### src/rtl/cmp_seq_ctrl_if.sv
// Request/result bundle between a datapath and cmp_seq_ctrl.
// The master drives start with the operands. The slave (cmp_seq_ctrl)
// returns busy, the done pulse and the held result flags.
interface cmp_seq_ctrl_if #(
  parameter int unsigned SLICE_W = 16,
  parameter int unsigned NSLICE  = 4
);
  logic                        start;
  logic [SLICE_W*NSLICE-1:0]   op_a;
  logic [SLICE_W*NSLICE-1:0]   op_b;
  logic                        busy;
  logic                        done;
  logic                        eq;
  logic                        lt;
  logic                        gt;
  logic                        err;

  modport master (
    output start, op_a, op_b,
    input  busy, done, eq, lt, gt, err
  );

  modport slave (
    input  start, op_a, op_b,
    output busy, done, eq, lt, gt, err
  );
endinterface

### src/rtl/cmp_seq_ctrl.sv
// cmp_seq_ctrl: compares two SLICE_W*NSLICE-bit operands by streaming one
// slice per cycle through a single external 16-bit hex_comparator.
// Default build: slices are fed LSB-first, and the comparator cascade inputs
// are chained from the previous slice's result. Latency is fixed at NSLICE.
// With CMP_EARLY_EXIT_EN defined: slices are fed MSB-first, the cascade is
// held at equal, and the job ends on the first slice that differs.
module cmp_seq_ctrl #(
  parameter int unsigned SLICE_W = 16,
  parameter int unsigned NSLICE  = 4
) (
  input  logic                clk,
  input  logic                rst_n,
  cmp_seq_ctrl_if.slave       bus,
  output logic [SLICE_W-1:0]  cmp_a,
  output logic [SLICE_W-1:0]  cmp_b,
  output logic                cmp_e,
  output logic                cmp_l,
  output logic                cmp_g,
  input  logic                cmp_E,
  input  logic                cmp_L,
  input  logic                cmp_G
);

  localparam int unsigned OPW  = SLICE_W * NSLICE;
  localparam int unsigned IDXW = (NSLICE > 1) ? $clog2(NSLICE) : 1;

  localparam logic [0:0] IDLE = 1'b0;
  localparam logic [0:0] RUN  = 1'b1;

  logic [0:0]      state_q;
  logic [IDXW-1:0] idx_q;
  logic [OPW-1:0]  opa_q;
  logic [OPW-1:0]  opb_q;
  logic            eq_q;
  logic            lt_q;
  logic            gt_q;
  logic            err_q;
  logic            done_q;
`ifndef CMP_EARLY_EXIT_EN
  logic [2:0]      casc_q;
`endif

  logic            accept;
  logic            last;
  logic            finish;
  logic            res_onehot;
  logic [IDXW-1:0] sel;

  assign accept     = (state_q == IDLE) && bus.start;
  assign last       = (idx_q == IDXW'(NSLICE - 1));
  assign res_onehot = ( cmp_E & ~cmp_L & ~cmp_G) |
                      (~cmp_E &  cmp_L & ~cmp_G) |
                      (~cmp_E & ~cmp_L &  cmp_G);

`ifdef CMP_EARLY_EXIT_EN
  // MSB-first: job step idx addresses slice NSLICE-1-idx
  assign sel    = IDXW'(NSLICE - 1) - idx_q;
  assign finish = last || !cmp_E;
`else
  assign sel    = idx_q;
  assign finish = last;
`endif

  assign bus.busy = (state_q == RUN);
  assign bus.done = done_q;
  assign bus.eq   = eq_q;
  assign bus.lt   = lt_q;
  assign bus.gt   = gt_q;
  assign bus.err  = err_q;

  // Comparator feed: selected slice plus cascade inputs while running, neutral when idle
  always_comb begin
    cmp_a                 = '0;
    cmp_b                 = '0;
    {cmp_e, cmp_l, cmp_g} = 3'b100;
    if (state_q == RUN) begin
      for (int unsigned i = 0; i < NSLICE; i++) begin
        if (IDXW'(i) == sel) begin
          cmp_a = opa_q[i*SLICE_W +: SLICE_W];
          cmp_b = opb_q[i*SLICE_W +: SLICE_W];
        end
      end
`ifndef CMP_EARLY_EXIT_EN
      {cmp_e, cmp_l, cmp_g} = casc_q;
`endif
    end
  end

  // Job sequencing: accept, per-slice step, result capture and done pulse
  always_ff @(posedge clk or negedge rst_n) begin
    if (!rst_n) begin
      state_q <= IDLE;
      idx_q   <= '0;
      opa_q   <= '0;
      opb_q   <= '0;
      eq_q    <= 1'b1;
      lt_q    <= 1'b0;
      gt_q    <= 1'b0;
      err_q   <= 1'b0;
      done_q  <= 1'b0;
`ifndef CMP_EARLY_EXIT_EN
      casc_q  <= 3'b100;
`endif
    end else begin
      done_q <= 1'b0;
      if (accept) begin
        state_q <= RUN;
        idx_q   <= '0;
        opa_q   <= bus.op_a;
        opb_q   <= bus.op_b;
        err_q   <= 1'b0;
`ifndef CMP_EARLY_EXIT_EN
        casc_q  <= 3'b100;
`endif
      end else if (state_q == RUN) begin
        err_q <= err_q | ~res_onehot;
        idx_q <= idx_q + 1'b1;
`ifndef CMP_EARLY_EXIT_EN
        casc_q <= {cmp_E, cmp_L, cmp_G};
`endif
        if (finish) begin
          eq_q    <= cmp_E;
          lt_q    <= cmp_L;
          gt_q    <= cmp_G;
          done_q  <= 1'b1;
          state_q <= IDLE;
          idx_q   <= '0;
        end
      end
    end
  end

endmodule

### src/flat_wrapper.sv
// flat-port wrapper written by rule: the top's interface ports become plain ports
module cmp_seq_ctrl_flat 
#(
  parameter int unsigned SLICE_W = 16,
  parameter int unsigned NSLICE  = 4
)
  (clk, rst_n, cmp_a, cmp_b, cmp_e, cmp_l, cmp_g, cmp_E, cmp_L, cmp_G, bus_start, bus_op_a, bus_op_b, bus_busy, bus_done, bus_eq, bus_lt, bus_gt, bus_err);
  cmp_seq_ctrl_if #(.SLICE_W(SLICE_W), .NSLICE(NSLICE)) bus_i ();
  input  logic clk;
  input  logic rst_n;
  output logic [SLICE_W-1:0] cmp_a;
  output logic [SLICE_W-1:0] cmp_b;
  output logic cmp_e;
  output logic cmp_l;
  output logic cmp_g;
  input  logic cmp_E;
  input  logic cmp_L;
  input  logic cmp_G;
  input wire logic [$bits(bus_i.start)-1:0] bus_start;
  input wire logic [$bits(bus_i.op_a)-1:0] bus_op_a;
  input wire logic [$bits(bus_i.op_b)-1:0] bus_op_b;
  output wire logic [$bits(bus_i.busy)-1:0] bus_busy;
  output wire logic [$bits(bus_i.done)-1:0] bus_done;
  output wire logic [$bits(bus_i.eq)-1:0] bus_eq;
  output wire logic [$bits(bus_i.lt)-1:0] bus_lt;
  output wire logic [$bits(bus_i.gt)-1:0] bus_gt;
  output wire logic [$bits(bus_i.err)-1:0] bus_err;
  assign bus_i.start = bus_start;
  assign bus_i.op_a = bus_op_a;
  assign bus_i.op_b = bus_op_b;
  assign bus_busy = bus_i.busy;
  assign bus_done = bus_i.done;
  assign bus_eq = bus_i.eq;
  assign bus_lt = bus_i.lt;
  assign bus_gt = bus_i.gt;
  assign bus_err = bus_i.err;
  cmp_seq_ctrl #(.SLICE_W(SLICE_W), .NSLICE(NSLICE)) u_core (.clk(clk), .rst_n(rst_n), .bus(bus_i), .cmp_a(cmp_a), .cmp_b(cmp_b), .cmp_e(cmp_e), .cmp_l(cmp_l), .cmp_g(cmp_g), .cmp_E(cmp_E), .cmp_L(cmp_L), .cmp_G(cmp_G));
endmodule
### config.mk
export PLATFORM = asap7
export DESIGN_NAME = cmp_seq_ctrl_flat
export DESIGN_NICKNAME = d
export VERILOG_FILES = /design/src/rtl/cmp_seq_ctrl_if.sv /design/src/rtl/cmp_seq_ctrl.sv /design/src/flat_wrapper.sv
export SDC_FILE = /design/constraint.sdc
export NUM_CORES = 1
export LEC_CHECK = 0
export CAP_MARGIN = 0
export CORE_MARGIN = 1.2
export CORE_UTILIZATION = 50
export CORNER = TC
export CTS_CLUSTER_DIAMETER = 5
export DETAILED_ROUTE_END_ITERATION = 12
export DONT_BUFFER_PORTS = 1
export PLACE_DENSITY = 0.7
export SLEW_MARGIN = 20
export SYNTH_ARGS = -nofsm -noshare
export SYNTH_HDL_FRONTEND = slang
export SYNTH_SLANG_ARGS = --single-unit
### constraint.sdc
# times in ps, capacitances in fF
create_clock -name clk -period 210 [get_ports clk]
set_input_delay 0 -clock clk [delete_from_list [all_inputs] [get_ports clk]]
set_output_delay 0 -clock clk [all_outputs]
set_load 1 [all_outputs]
# After elaboration in Yosys (flattened, before gate mapping)
# Cells that the tools add are included.
[word_totals]
inputBits = 134
output_inout_bits = 41
ff_bits = 139
elab_cells = 60
[classes]
n_bitwise = 15
n_addsub = 1
n_reduce_logical = 4
mux = 26
eq_ne = 4
[op_table]
columns = ["cell", "n"]
rows = [
  ["two-way mux 16 bit", 10],
  ["two-way mux 1 bit", 11],
  ["AND 1 bit", 6],
  ["two-way mux 2 bit", 3],
  ["two-way mux 3 bit", 2],
  ["NOT 1 bit", 6],
  ["== test 2 bit, first input constant", 2],
  ["OR 1 bit", 3],
  ["AND reduction 3 bit", 1],
  ["adder 2 x 1 -> 2 bit, second input constant", 1],
  ["== test 1 x 2 -> 1 bit, first input constant", 1],
  ["== test 2 bit, second input constant", 1],
  ["logical NOT 2 bit", 1],
  ["nonzero test 2 bit", 1],
  ["logical AND 1 bit", 1],
]

# Logic depth before layout (Yosys ltp)
# Gate-level depths: netlist of the first run.
[logic_depth]
word_depth = 9
mapped_depth = 6
mapped_depth_nobuf = 3

# Worst setup path before layout of the first run
# OpenSTA, ideal clock, no wires.
[synth_timing]
path_kind = "reg-to-reg"
start = "reg u_core.state_q, in the netlist u_core.bus.busy"
end = "reg u_core.opa_q[16]"
n_path_buf = 2
stages_incl_launch_ff = 5
required_ps = 191.2
arrival_time_ps = 178.8
setup_time_ps = 18.8
synth_period_minus_slack_ps = 197.6
setup_slack_ps = 12.4
path_cell_list = "DFFASRHQNx1 > NAND2x2 > BUFx4f > BUFx4f > OA21x2"
[synth_via]
elab_chain_cells = 2
[synth_lines]
columns = ["item", "line", "text"]
rows = [
  ["from (decl)", "cmp_seq_ctrl.sv:30", "logic [0:0] state_q;"],
  ["from (signal assigned)", "cmp_seq_ctrl.sv:92", "state_q <= IDLE;"],
  ["from (signal assigned)", "cmp_seq_ctrl.sv:107", "state_q <= RUN;"],
  ["from (signal assigned)", "cmp_seq_ctrl.sv:126", "state_q <= IDLE;"],
  ["NOT 1 bit", "cmp_seq_ctrl.sv:49", "assign accept = (state_q == IDLE) && bus.start;"],
  ["logical AND 1 bit", "cmp_seq_ctrl.sv:49", ""],
  ["to (signal assigned)", "cmp_seq_ctrl.sv:109", "opa_q <= bus.op_a;"],
  ["to (decl)", "cmp_seq_ctrl.sv:32", "logic [OPW-1:0] opa_q;"],
]
# No other way between the ends.
# A chain may end at the register's enable or synchronous reset.

# Worst setup path in the final report of the first run
[layout_timing]
start = "reg u_core.idx_q[0]"
end = "out cmp_b[0]"
[layout_via]
elab_chain_cells = 6
elab_cells_between_ends = 9
classes_between = "eq/ne (3); mux (5); reduce/logical (1)"
[layout_lines]
columns = ["item", "line", "text"]
rows = [
  ["from (decl)", "cmp_seq_ctrl.sv:31", "logic [IDXW-1:0] idx_q;"],
  ["from (signal assigned)", "cmp_seq_ctrl.sv:117", "idx_q <= idx_q + 1'b1;"],
  ["logical NOT 2 bit", "cmp_seq_ctrl.sv:78", "if (IDXW'(i) == sel) begin"],
  ["two-way mux 16 bit (3 in series)", "cmp_seq_ctrl.sv:78", ""],
  ["two-way mux 16 bit *", "cmp_seq_ctrl.sv:78", ""],
  ["two-way mux 16 bit *", "cmp_seq_ctrl.sv:76", "if (state_q == RUN) begin"],
  ["to (decl)", "flat_wrapper.sv:12", "output logic [SLICE_W-1:0] cmp_b;"],
]
# Every way passes the cells marked *; elsewhere a longest branch is shown, timed or not.

==> results.ini, run 1 <==
[outcome]
status = finished with violations
violations = negative hold slack, negative setup slack

[job]
max_cap_viol_count = 0

[die]
top_level_ports = 175
core.rowCount = 52
die_area_sq_um = 283
initial_core_util_pct = 51.6
die_w_um = 16.8
core_sq_um = 202
die-height_um = 16.8

[timing]
worst_slack_ps = -79.0
hold_violations = 142
post-route-period-util_pct = 138
fmax_mhz = 3460
fin_hold_ws_ps = -27.5
maxSlewHeadroom_pct = 48.5
max_slew.worst_pin.slew_ps = 165
slew_viol_final = 0
clock_skew_ps = 3.92
setup_violations = 168
rsz0062_at_grt = true
min_period_ps = 289

[layout]
regArea_sq_um = 52.7
antenna_cells = 0
drive_above_1_share_pct = 55.3
fill_cells = 721
area_delta_synth_final_pct = 59.7
finalNonFillerCells = 1478
mostFrequentLayoutCells = 447 x BUFx2, 139 x DFFASRHQNx1, 139 x TIEHIx1
nNetsFinal = 1497
final_util_pct = 82.5
postLayoutCellArea_sq_um = 166
multi_input_comb_area_sq_um = 44.5
mostFrequentLayoutCell = BUFx2

[clocking]
cts_buffers = 17
htree_levels = 4
insertion_delay_ps = 82
cts_buffer_depth = 2
clkTransAtPathRegs_ps = 16
numClockSinks = 139
cts_tree = done
ctsRootBufferMaster = BUFx4

[global_routing]
grt_usage_pct = 11.2
grt_pass1_wl_um = 4040
first_global_vias = 7793
grt_max_degree = 105
gr-total-overflow = 0

[power]
p_sw_uw = 1800
power_frac_seq_pct = 31.8
powerDensity_nw_per_um2 = 30200
pwr-share-comb_pct = 53.7
internal_power_uw = 3220
pwr-share-clk_pct = 14.6
p_leak_uw = 0.144
vdd_drop_max_mv = 10.7
swShare_pct = 35.8
total_power_uw = 5020

[drt]
drtIter0Drc = 210
vias = 10100
drc_errors = 0
vias_per_cell = 6.87
wl_um = 3520
postRouteAntennaNets = 0
first_pass_iters = 4
wl_per_cell_um = 2.38

[worst_setup_path]
cp-start-kind = flip-flop
r2r_setup_slack_ps = -46
crit_path_end_kind = primary output
cp_max_fo = 8
cp.required_ps = 210
rr_worst_depth = 8
r2r_start = u_core.bus.busy
crit_arrival_ps = 289
r2r_end = u_core.opb_q[20]
crit_type = reg -> out

[hold_path]
whs_path_depth = 4
hold_start = bus_op_a[18]
hp-class = in -> reg
hold_end = u_core.opa_q[18]

[placement]
dp_hpwl_um = 1630
routabilityCongestion = 0.549
placedInstanceArea_sq_um = 111
placedCellCount = 935
port_buffers = 0

[synth]
syn_area_sq_um = 104
ys_warn_count = 1
async_flop_share_pct = 100
ys_types = 24
yosysSeqAreaShare_pct = 50.6
synth_ff_type = DFFASRHQNx1
synth_seq_cells = 139
netlist_instances = 718
syn_avg_cell_area_sq_um = 0.145

==> worst max path at each step <==
| stage | start | end | slack, ps | cells past startpoint |
|---|---|---|---|---|
| 2_1_floorplan | u_core.bus.busy | u_core.opa_q[16] | 12 | 4 |
| 3_3_place_gp | u_core.bus.busy | u_core.opa_q[17] | 3 | 4 |
| 3_5_place_dp | u_core.bus.busy | u_core.opa_q[16] | 0.8 | 4 |
| 4_1_cts | u_core.idx_q[0] | cmp_b[9] | -76 | 6 |
| 5_1_grt | u_core.idx_q[0] | cmp_b[0] | -86 | 6 |
| 6_report | u_core.idx_q[0] | cmp_b[0] | -79 | 6 |
==> metrics by stage <==
stage	TNS [ps]	setup WS (ps)
3_3_place_gp	0	3.09
4_1_cts	-5043	-76.0
6_report	-6824	-79.0
3_5_place_dp	0	0.785
2_1_floorplan	0	12.4
5_1_grt	-7813	-86.4
==> final cells by class <==
cell class	count	share of cell area, %
Sequential cell	139	31.7
Timing Repair Buffer	546	31.2
Multi-Input combinational cell	446	26.7
Tie cell	139	3.66
Clock buffer	21	2.38
Inverter	74	1.99
Tap cell	104	1.82
Clock inverter	9	0.482
==> worst max-delay path, cell delays in order (launching register included) <==
cell         delay (ps)
DFFASRHQNx1          58
BUFx6f               24
BUFx12f              21
BUFx12f              21
NAND2x1               9
OA211x2              38
AO21x2               29
==> cell families (layout without fill, tap and decap cells) <==
family	count (synthesis)	after routing	share of synthesized area, %
flops	139	139	50.6
buf+inv	132	650	9.14
xor+xnor	2	2	0.308
other cells	1	139	0.0420
simple gates	210	210	17.8
compound gates	234	234	22.1
==> power groups by stage <==
stage	Clock [uW]	Sequential, uW	Combinational (uW)
after global routing	759	1610	2770
after global placement	0	1550	1910
final	732	1590	2690
after CTS	729	1540	2270
after detailed placement	0	1560	1930
after floorplan	0	1530	1730
==> flip-flops by register name, summed over array words and instances, names as in the netlist, 2 cells and up <==
name           cells
u_core.opb_q      64
u_core.opa_q      64
u_core.casc_q      3
u_core.idx_q       2
==> cell usage after synthesis (2+ instances only) <==
cell	number	area [sq um]
INVx1	73	3.19
AO21x2	33	3.37
XNOR2x2	2	0.321
OR3x1	5	0.437
BUFx3	14	1.22
OA211x2	31	3.62
NAND2x1	100	8.75
BUFx12f	2	0.525
OAI21x1	5	0.583
NOR2x1	36	3.15
DFFASRHQNx1	139	52.7
AO21x1	96	8.40
BUFx6f	11	1.60
AND3x1	65	5.69
OA21x2	68	6.94
BUFx2	17	1.24
BUFx4f	14	1.63
==> layer usage <==
metal | vias up | track usage, % | routed length, um
M1 | 3521 | - | -
M2 | 5389 | 24.2 | 987
M3 | 1066 | 23.5 | 1860
M4 | 171 | 3.76 | 480
M5 | 0 | 3.06 | 189
M6 | 0 | 0 | 0
M7 | - | 0 | 0
==> timing repair <==
item,in CTS,in global routing
gates cloned,12,26
endpoints found under the setup margin,72,169
setup buffers,16,17
endpoints found under the hold margin,277,163
hold buffers,200,248
pin swaps,59,19
Power figures use the tool's default switching activity.
==> run 2, diff against run 1 <==
--- a/config.mk
+++ b/config.mk
@@ -10,4 +10,5 @@
 export CORE_UTILIZATION = 50
 export CORNER = TC
+export CTS_BUF_LIST = BUFx16f_ASAP7_75t_R
 export CTS_CLUSTER_DIAMETER = 5
 export DETAILED_ROUTE_END_ITERATION = 12
==> constraint.sdc (replaced) <==
# times in ps, capacitances in fF
create_clock -name clk -period 210 [get_ports clk]
set_input_delay 31.5 -clock clk [delete_from_list [all_inputs] [get_ports clk]]
set_output_delay 31.5 -clock clk [all_outputs]
set_load 1 [all_outputs]
==> run 2 against run 1 <==
The run ends with negative hold slack, max-slew violations, negative setup slack unresolved. Core utilization is 9.6 points lower. Non-clock buffer count decreased by 260. Via count is 17% lower. Critical path type unchanged. Largest power group unchanged.
==> results.ini, run 2 (synthesis results as in run 1) <==
[outcome]
status = finished with violations  ; unchanged
violations = negative hold slack, max-slew violations, negative setup slack  ; was negative hold slack, negative setup slack

[power]
powerDensity_nw_per_um2 = 33900  ; was 30200 nW/um^2
vdd_drop_max_mv = 11.2  ; was 10.7 mV
p_leak_uw = 0.122  ; was 0.144 uW

[global_routing]
gr-total-overflow = 0  ; unchanged
first_global_vias = 8159  ; was 7793
grt_usage_pct = 11.8  ; was 11.2%
grt_max_degree = 140  ; was 105
grt_pass1_wl_um = 4280  ; was 4040 um

[worst_setup_path]
crit_path_end_kind = primary output  ; unchanged
crit_slowest_cell = DFFASRHQNx1  ; unchanged
cp_max_fo = 24  ; was 8
setup.worst_path.end = cmp_b[7]  ; was cmp_b[0]
critPathLaunch = u_core.bus.busy  ; was u_core.idx_q[0]
crit_type = reg -> out  ; unchanged
r2r_end = u_core.opa_q[22]  ; was u_core.opb_q[20]
crit_chain = NOR2x1, BUFx6f, OA211x2, AO21x2  ; was BUFx6f, BUFx12f, BUFx12f, NAND2x1, OA211x2, AO21x2
critPathMaxStageDelay_ps = 66  ; was 58 ps
r2r_start = u_core.bus.busy  ; unchanged
rr_worst_depth = 6  ; was 8
r2r_setup_slack_ps = -38  ; was -46 ps
cp.required_ps = 179  ; was 210 ps
crit_arrival_ps = 259  ; was 289 ps
cp-start-kind = flip-flop  ; unchanged

[die]
die-height_um = 16.8  ; unchanged
core.rowCount = 52  ; unchanged
die_area_sq_um = 283  ; unchanged
initial_core_util_pct = 51.6  ; unchanged
core_sq_um = 202  ; unchanged
top_level_ports = 175  ; unchanged
die_w_um = 16.8  ; unchanged

[timing]
fin_tns_setup_ps = -5658  ; was -6824 ps
rsz0062_at_grt = true  ; unchanged
setup_violations = 169  ; was 168
min_period_ps = 290  ; was 289 ps
fmax_mhz = 3440  ; was 3460 MHz
maxSlewHeadroom_pct = -3.99  ; was 48.5%
max_slew.worst_pin.slew_ps = 333  ; was 165 ps
clock_skew_ps = 6.37  ; was 3.92 ps
slew_viol_final = 35  ; was 0
hold_violations = 2  ; was 142
fin_hold_ws_ps = -2.74  ; was -27.5 ps
post-route-period-util_pct = 138  ; about the same
worst_slack_ps = -80.5  ; was -79.0 ps

[layout]
mostFrequentLayoutCells = 203 x BUFx2, 139 x DFFASRHQNx1, 139 x TIEHIx1  ; was 447 x BUFx2, 139 x DFFASRHQNx1, 139 x TIEHIx1
regArea_sq_um = 52.7  ; unchanged
antenna_cells = 0  ; unchanged
nNetsFinal = 1237  ; was 1497
postLayoutCellArea_sq_um = 147  ; was 166 sq um
fill_cells = 883  ; was 721
drive_above_1_share_pct = 45.4  ; was 55.3%
multi_input_comb_area_sq_um = 45.0  ; was 44.5 sq um
mostFrequentLayoutCell = BUFx2  ; unchanged
area_delta_synth_final_pct = 41.0  ; was 59.7%
reg.largest.list = u_core.opa_q x64, u_core.opb_q x64, u_core.casc_q x3  ; unchanged

[drt]
drc_errors = 0  ; unchanged
drtIter0Drc = 192  ; was 210
postRouteAntennaNets = 0  ; unchanged
wl_m3_um = 1400  ; was 1860 um
m4_length_um = 360  ; was 480 um
drt-m2-wl_um = 893  ; was 987 um
vias = 8411  ; was 10100
wl_per_cell_um = 2.28  ; was 2.38 um
first_pass_iters = 4  ; unchanged
vias_per_cell = 6.89  ; was 6.87
wl_um = 2790  ; was 3520 um

[clocking]
numClockSinks = 139  ; unchanged
clkTransAtPathRegs_ps = 12  ; was 16 ps
htree_levels = 4  ; unchanged
cts_tree = done  ; unchanged
ctsRootBufferMaster = BUFx16f  ; was BUFx4
insertion_delay_ps = 60  ; was 82 ps
cts_buffers = 17  ; unchanged
cts_buffer_depth = 2  ; unchanged

[placement]
port_buffers = 0  ; unchanged
placedInstanceArea_sq_um = 112  ; was 111 sq um
routabilityCongestion = 0.555  ; was 0.549
dp_hpwl_um = 1640  ; was 1630 um

[hold_path]
hp-class = in -> async  ; was in -> reg

[job]
max_cap_viol_count = 0  ; unchanged

==> run 2: stage by stage <==
step / cells / util [%] / hold WS (ps) / total power (uW) / worst slack [ps]
final: 1220 / 72.8 / -2.74 / 4980 / -80.5
after global routing: 1220 / 72.8 / 1.44 / 5130 / -88.2
after CTS: 1221 / 72.2 / 0.861 / 4900 / -80.2
after detailed placement: 944 / 55.5 / 14.4 / 3470 / -19.7
after global placement: 944 / 55.5 / 15.5 / 3440 / -19.0
after floorplan: 856 / - / 4.83 / 3280 / -13.2
==> run 2: final cells by class <==
type / count / share of cell area [%]
Clock buffer: 17 / 3.71
Clock inverter: 15 / 0.715
Inverter: 74 / 2.25
Multi-Input combinational cell: 446 / 30.6
Sequential cell: 139 / 35.9
Tap cell: 104 / 2.07
Tie cell: 139 / 4.14
Timing Repair Buffer: 286 / 20.6
==> run 2: power by group <==
group          total, uW  switching [uW]  internal, uW  leakage [uW]
Sequential          1600             276          1330        0.0250
Combinational       2440            1090          1350        0.0874
Clock                942             367           575       0.00977
==> run 2: how the worst min path moves through the flow <==
stage,slack [ps],depth (start not counted),endpoint
after global routing,1,3,u_core.opb_q[1]
after floorplan,5,0,u_core.bus.eq
final,-3,2,u_core.opa_q[9]
after global placement,15,0,u_core.opa_q[57]
after detailed placement,14,0,u_core.opa_q[9]
after CTS,0.9,3,u_core.opb_q[57]
==> run 2: metal layers <==
layer / GRT usage (%) / up-vias / part of all wire, %
M1: - / 3003 / -
M2: 25.9 / 4550 / 32
M3: 24.4 / 736 / 50
M4: 3.56 / 122 / 13
M5: 4.15 / 0 / 4.6
M6: 0 / 0 / 0
M7: 0 / - / 0
==> run 2: timing repair <==
action / 4_1_cts / 5_1_grt
pin swaps: 60 / 14
setup endpoints to repair: 163 / 173
hold buffers: 203 / 1
hold endpoints to repair: 276 / 2
cloned: 25 / 1
setup buffers: 18 / 6
==> run 2: worst max-delay path, delay by kind of cell, from the launching register on <==
family                 cells  cell delay [ps]
flip-flops                 1               66
AO/OA/AOI/OAI              2               75
AND/OR/NAND/NOR            1               22
buffers and inverters      1               30
==> run 3, diff against run 2 <==
Settings changed: SLEW_MARGIN 20 to 40.
Clock period 210 ps to 310 ps, I/O delays scaled along.
==> run 3 against run 2 <==
The flow finishes with violations (negative setup slack). Sequential power fell by 34%. Global-route usage fell by 1.6 points. Register-to-register slack improved by 54 ps. Die area did not move. Power fell by 40%. Cell count fell by 14%. Critical endpoint is now cmp_b[4]. Combinational power fell by 45%.
==> results.ini, run 3 (synthesis results as in run 1) <==
[worst_setup_path]
critPathMaxStageDelay_ps = 69  ; was 66 ps
crit_type = reg -> out  ; unchanged
r2r_end = u_core.opb_q[41]  ; was u_core.opa_q[22]
crit_family = flip-flops  ; was compound AO/OA/AOI/OAI gates
r2r_start = u_core.bus.busy  ; unchanged
cp.required_ps = 264  ; was 179 ps
cp_max_fo = 34  ; was 24
cp-start-kind = flip-flop  ; unchanged
rr_worst_depth = 5  ; was 6
r2r_setup_slack_ps = 15  ; was -38 ps
crit_path_end_kind = primary output  ; unchanged
path_buf_inv = 1  ; unchanged
crit_slowest_cell = DFFASRHQNx1  ; unchanged
crit_chain = BUFx12, NAND2x1, OA211x2, AO21x2  ; was NOR2x1, BUFx6f, OA211x2, AO21x2
crit_arrival_ps = 269  ; was 259 ps

[die]
initial_core_util_pct = 51.6  ; unchanged
die_area_sq_um = 283  ; unchanged
die-height_um = 16.8  ; unchanged
core.rowCount = 52  ; unchanged
top_level_ports = 175  ; unchanged
die_w_um = 16.8  ; unchanged
core_sq_um = 202  ; unchanged

[timing]
max_slew.worst_pin.slew_ps = 193  ; was 333 ps
rsz0062_at_grt = true  ; unchanged
setup_violations = 7  ; was 169
hold_violations = 0  ; was 2
clock_skew_ps = 6.06  ; was 6.37 ps
slew_viol_final = 0  ; was 35
maxSlewHeadroom_pct = 39.7  ; was -3.99%
post-route-period-util_pct = 102
fmax_mhz = 3170
worst_slack_ps = -5.16  ; was -80.5 ps
min_period_ps = 315
fin_hold_ws_ps = 3.12  ; was -2.74 ps

[global_routing]
grt_usage_pct = 10.2  ; was 11.8%
gr-total-overflow = 0  ; unchanged
grt_pass1_wl_um = 3700  ; was 4280 um
first_global_vias = 6961  ; was 8159
grt_max_degree = 140  ; unchanged

[clocking]
clkTransAtPathRegs_ps = 13  ; was 12 ps
numClockSinks = 139  ; unchanged
cts_buffers = 17  ; unchanged
insertion_delay_ps = 59  ; was 60 ps
cts_buffer_depth = 2  ; unchanged
htree_levels = 4  ; unchanged
cts_tree = done  ; unchanged
ctsRootBufferMaster = BUFx16f  ; unchanged

[outcome]
violations = negative setup slack  ; was negative hold slack, max-slew violations, negative setup slack
status = finished with violations  ; unchanged

[placement]
placedInstanceArea_sq_um = 109  ; was 112 sq um
routabilityCongestion = 0.567  ; was 0.555
dp_hpwl_um = 1550  ; was 1640 um
port_buffers = 0  ; unchanged

[hold_path]
hold_start = bus_op_b[63]
hold_end = u_core.opb_q[63]
hp-class = in -> reg  ; was in -> async
whs_path_depth = 2

[power]
pwr-share-clk_pct = 21.0  ; was 18.9%
internal_power_uw = 1970  ; was 3250 uW
p_sw_uw = 1040  ; was 1730 uW
swShare_pct = 34.6  ; was 34.7%
p_leak_uw = 0.0865  ; was 0.122 uW
pwr-share-comb_pct = 44.2  ; was 49.0%
power_frac_seq_pct = 34.9  ; was 32.1%
vdd_drop_max_mv = 7.42  ; was 11.2 mV
powerDensity_nw_per_um2 = 24100  ; was 33900 nW/um^2

[drt]
wl_per_cell_um = 2.31  ; was 2.28 um
vias = 7456  ; was 8411
drt-m2-wl_um = 805  ; was 893 um
drc_errors = 0  ; unchanged
vias_per_cell = 7.12  ; was 6.89
postRouteAntennaNets = 0  ; unchanged
drtIter0Drc = 213  ; was 192
first_pass_iters = 4  ; unchanged
wl_um = 2420  ; was 2790 um
wl_m3_um = 1150  ; was 1400 um
m4_length_um = 317  ; was 360 um

[layout]
drive_above_1_share_pct = 30.1  ; was 45.4%
area_delta_synth_final_pct = 19.7  ; was 41.0%
postLayoutCellArea_sq_um = 125  ; was 147 sq um
mostFrequentLayoutCells = 139 x DFFASRHQNx1, 139 x TIEHIx1, 99 x NAND2x1  ; was 203 x BUFx2, 139 x DFFASRHQNx1, 139 x TIEHIx1
nNetsFinal = 1066  ; was 1237
reg.largest.list = u_core.opa_q x64, u_core.opb_q x64, u_core.casc_q x3  ; unchanged
antenna_cells = 0  ; unchanged

[job]
max_cap_viol_count = 0  ; unchanged

==> run 3: what timing repair did <==
item | CTS | global route
gates cloned | 3 | 2
hold buffers | 93 | 1
pin swaps | 0 | 2
setup endpoints to repair | 32 | 32
endpoints found under the hold margin | 232 | 37
setup buffers | 4 | 0
==> run 3: cell type report <==
class / count / area (sq um)
clock buffer: 17 / 5.45
clock inverter: 13 / 0.977
fill: 1005 / 77.1
inverter: 74 / 3.30
multi-input combinational: 447 / 42.1
sequential: 139 / 52.7
tap: 104 / 3.03
tie: 139 / 6.08
timing repair buffer: 114 / 11.0
==> run 3: through the flow <==
step / worst slack, ps / std cells / TNS, ps / utilization, % / power [uW]
floorplan: 71.1 / 856 / 0 / - / 2210
global placement: 53.0 / 912 / 0 / 53.9 / 2250
detailed placement: 47.9 / 912 / 0 / 53.9 / 2270
CTS: -1.96 / 1042 / -7.19 / 60.9 / 2970
global route: -6.32 / 1047 / -111 / 61.8 / 3110
finish: -5.16 / 1047 / -29.0 / 61.8 / 3010
==> run 3: power by group through the flow <==
stage | Clock, uW | Sequential, uW | Combinational (uW)
3_3_place_gp | 0 | 1060 | 1200
2_1_floorplan | 0 | 1040 | 1170
6_report | 631 | 1050 | 1330
4_1_cts | 636 | 1050 | 1290
5_1_grt | 654 | 1060 | 1390
3_5_place_dp | 0 | 1060 | 1210
==> run 3: how the worst max path moves through the flow <==
| stage | depth (start not counted) | slack [ps] | end | start |
|---|---|---|---|---|
| after floorplan | 4 | 71 | cmp_a[10] | u_core.bus.busy |
| after global placement | 4 | 53 | cmp_b[12] | u_core.bus.busy |
| after detailed placement | 4 | 48 | cmp_b[12] | u_core.bus.busy |
| after CTS | 5 | -2 | cmp_a[2] | u_core.idx_q[0] |
| after global routing | 4 | -6 | cmp_b[5] | u_core.idx_q[0] |
| final | 4 | -5 | cmp_b[4] | u_core.idx_q[0] |
==> run 3: layer usage <==
metal | up-vias | GRT usage (%) | part of all wire [%]
M5 | 0 | 4.01 | 5.9
M7 | - | 0 | 0
M4 | 111 | 4.16 | 13
M1 | 2660 | - | -
M6 | 0 | 0 | 0
M3 | 638 | 19.3 | 48
M2 | 4047 | 23.0 | 33
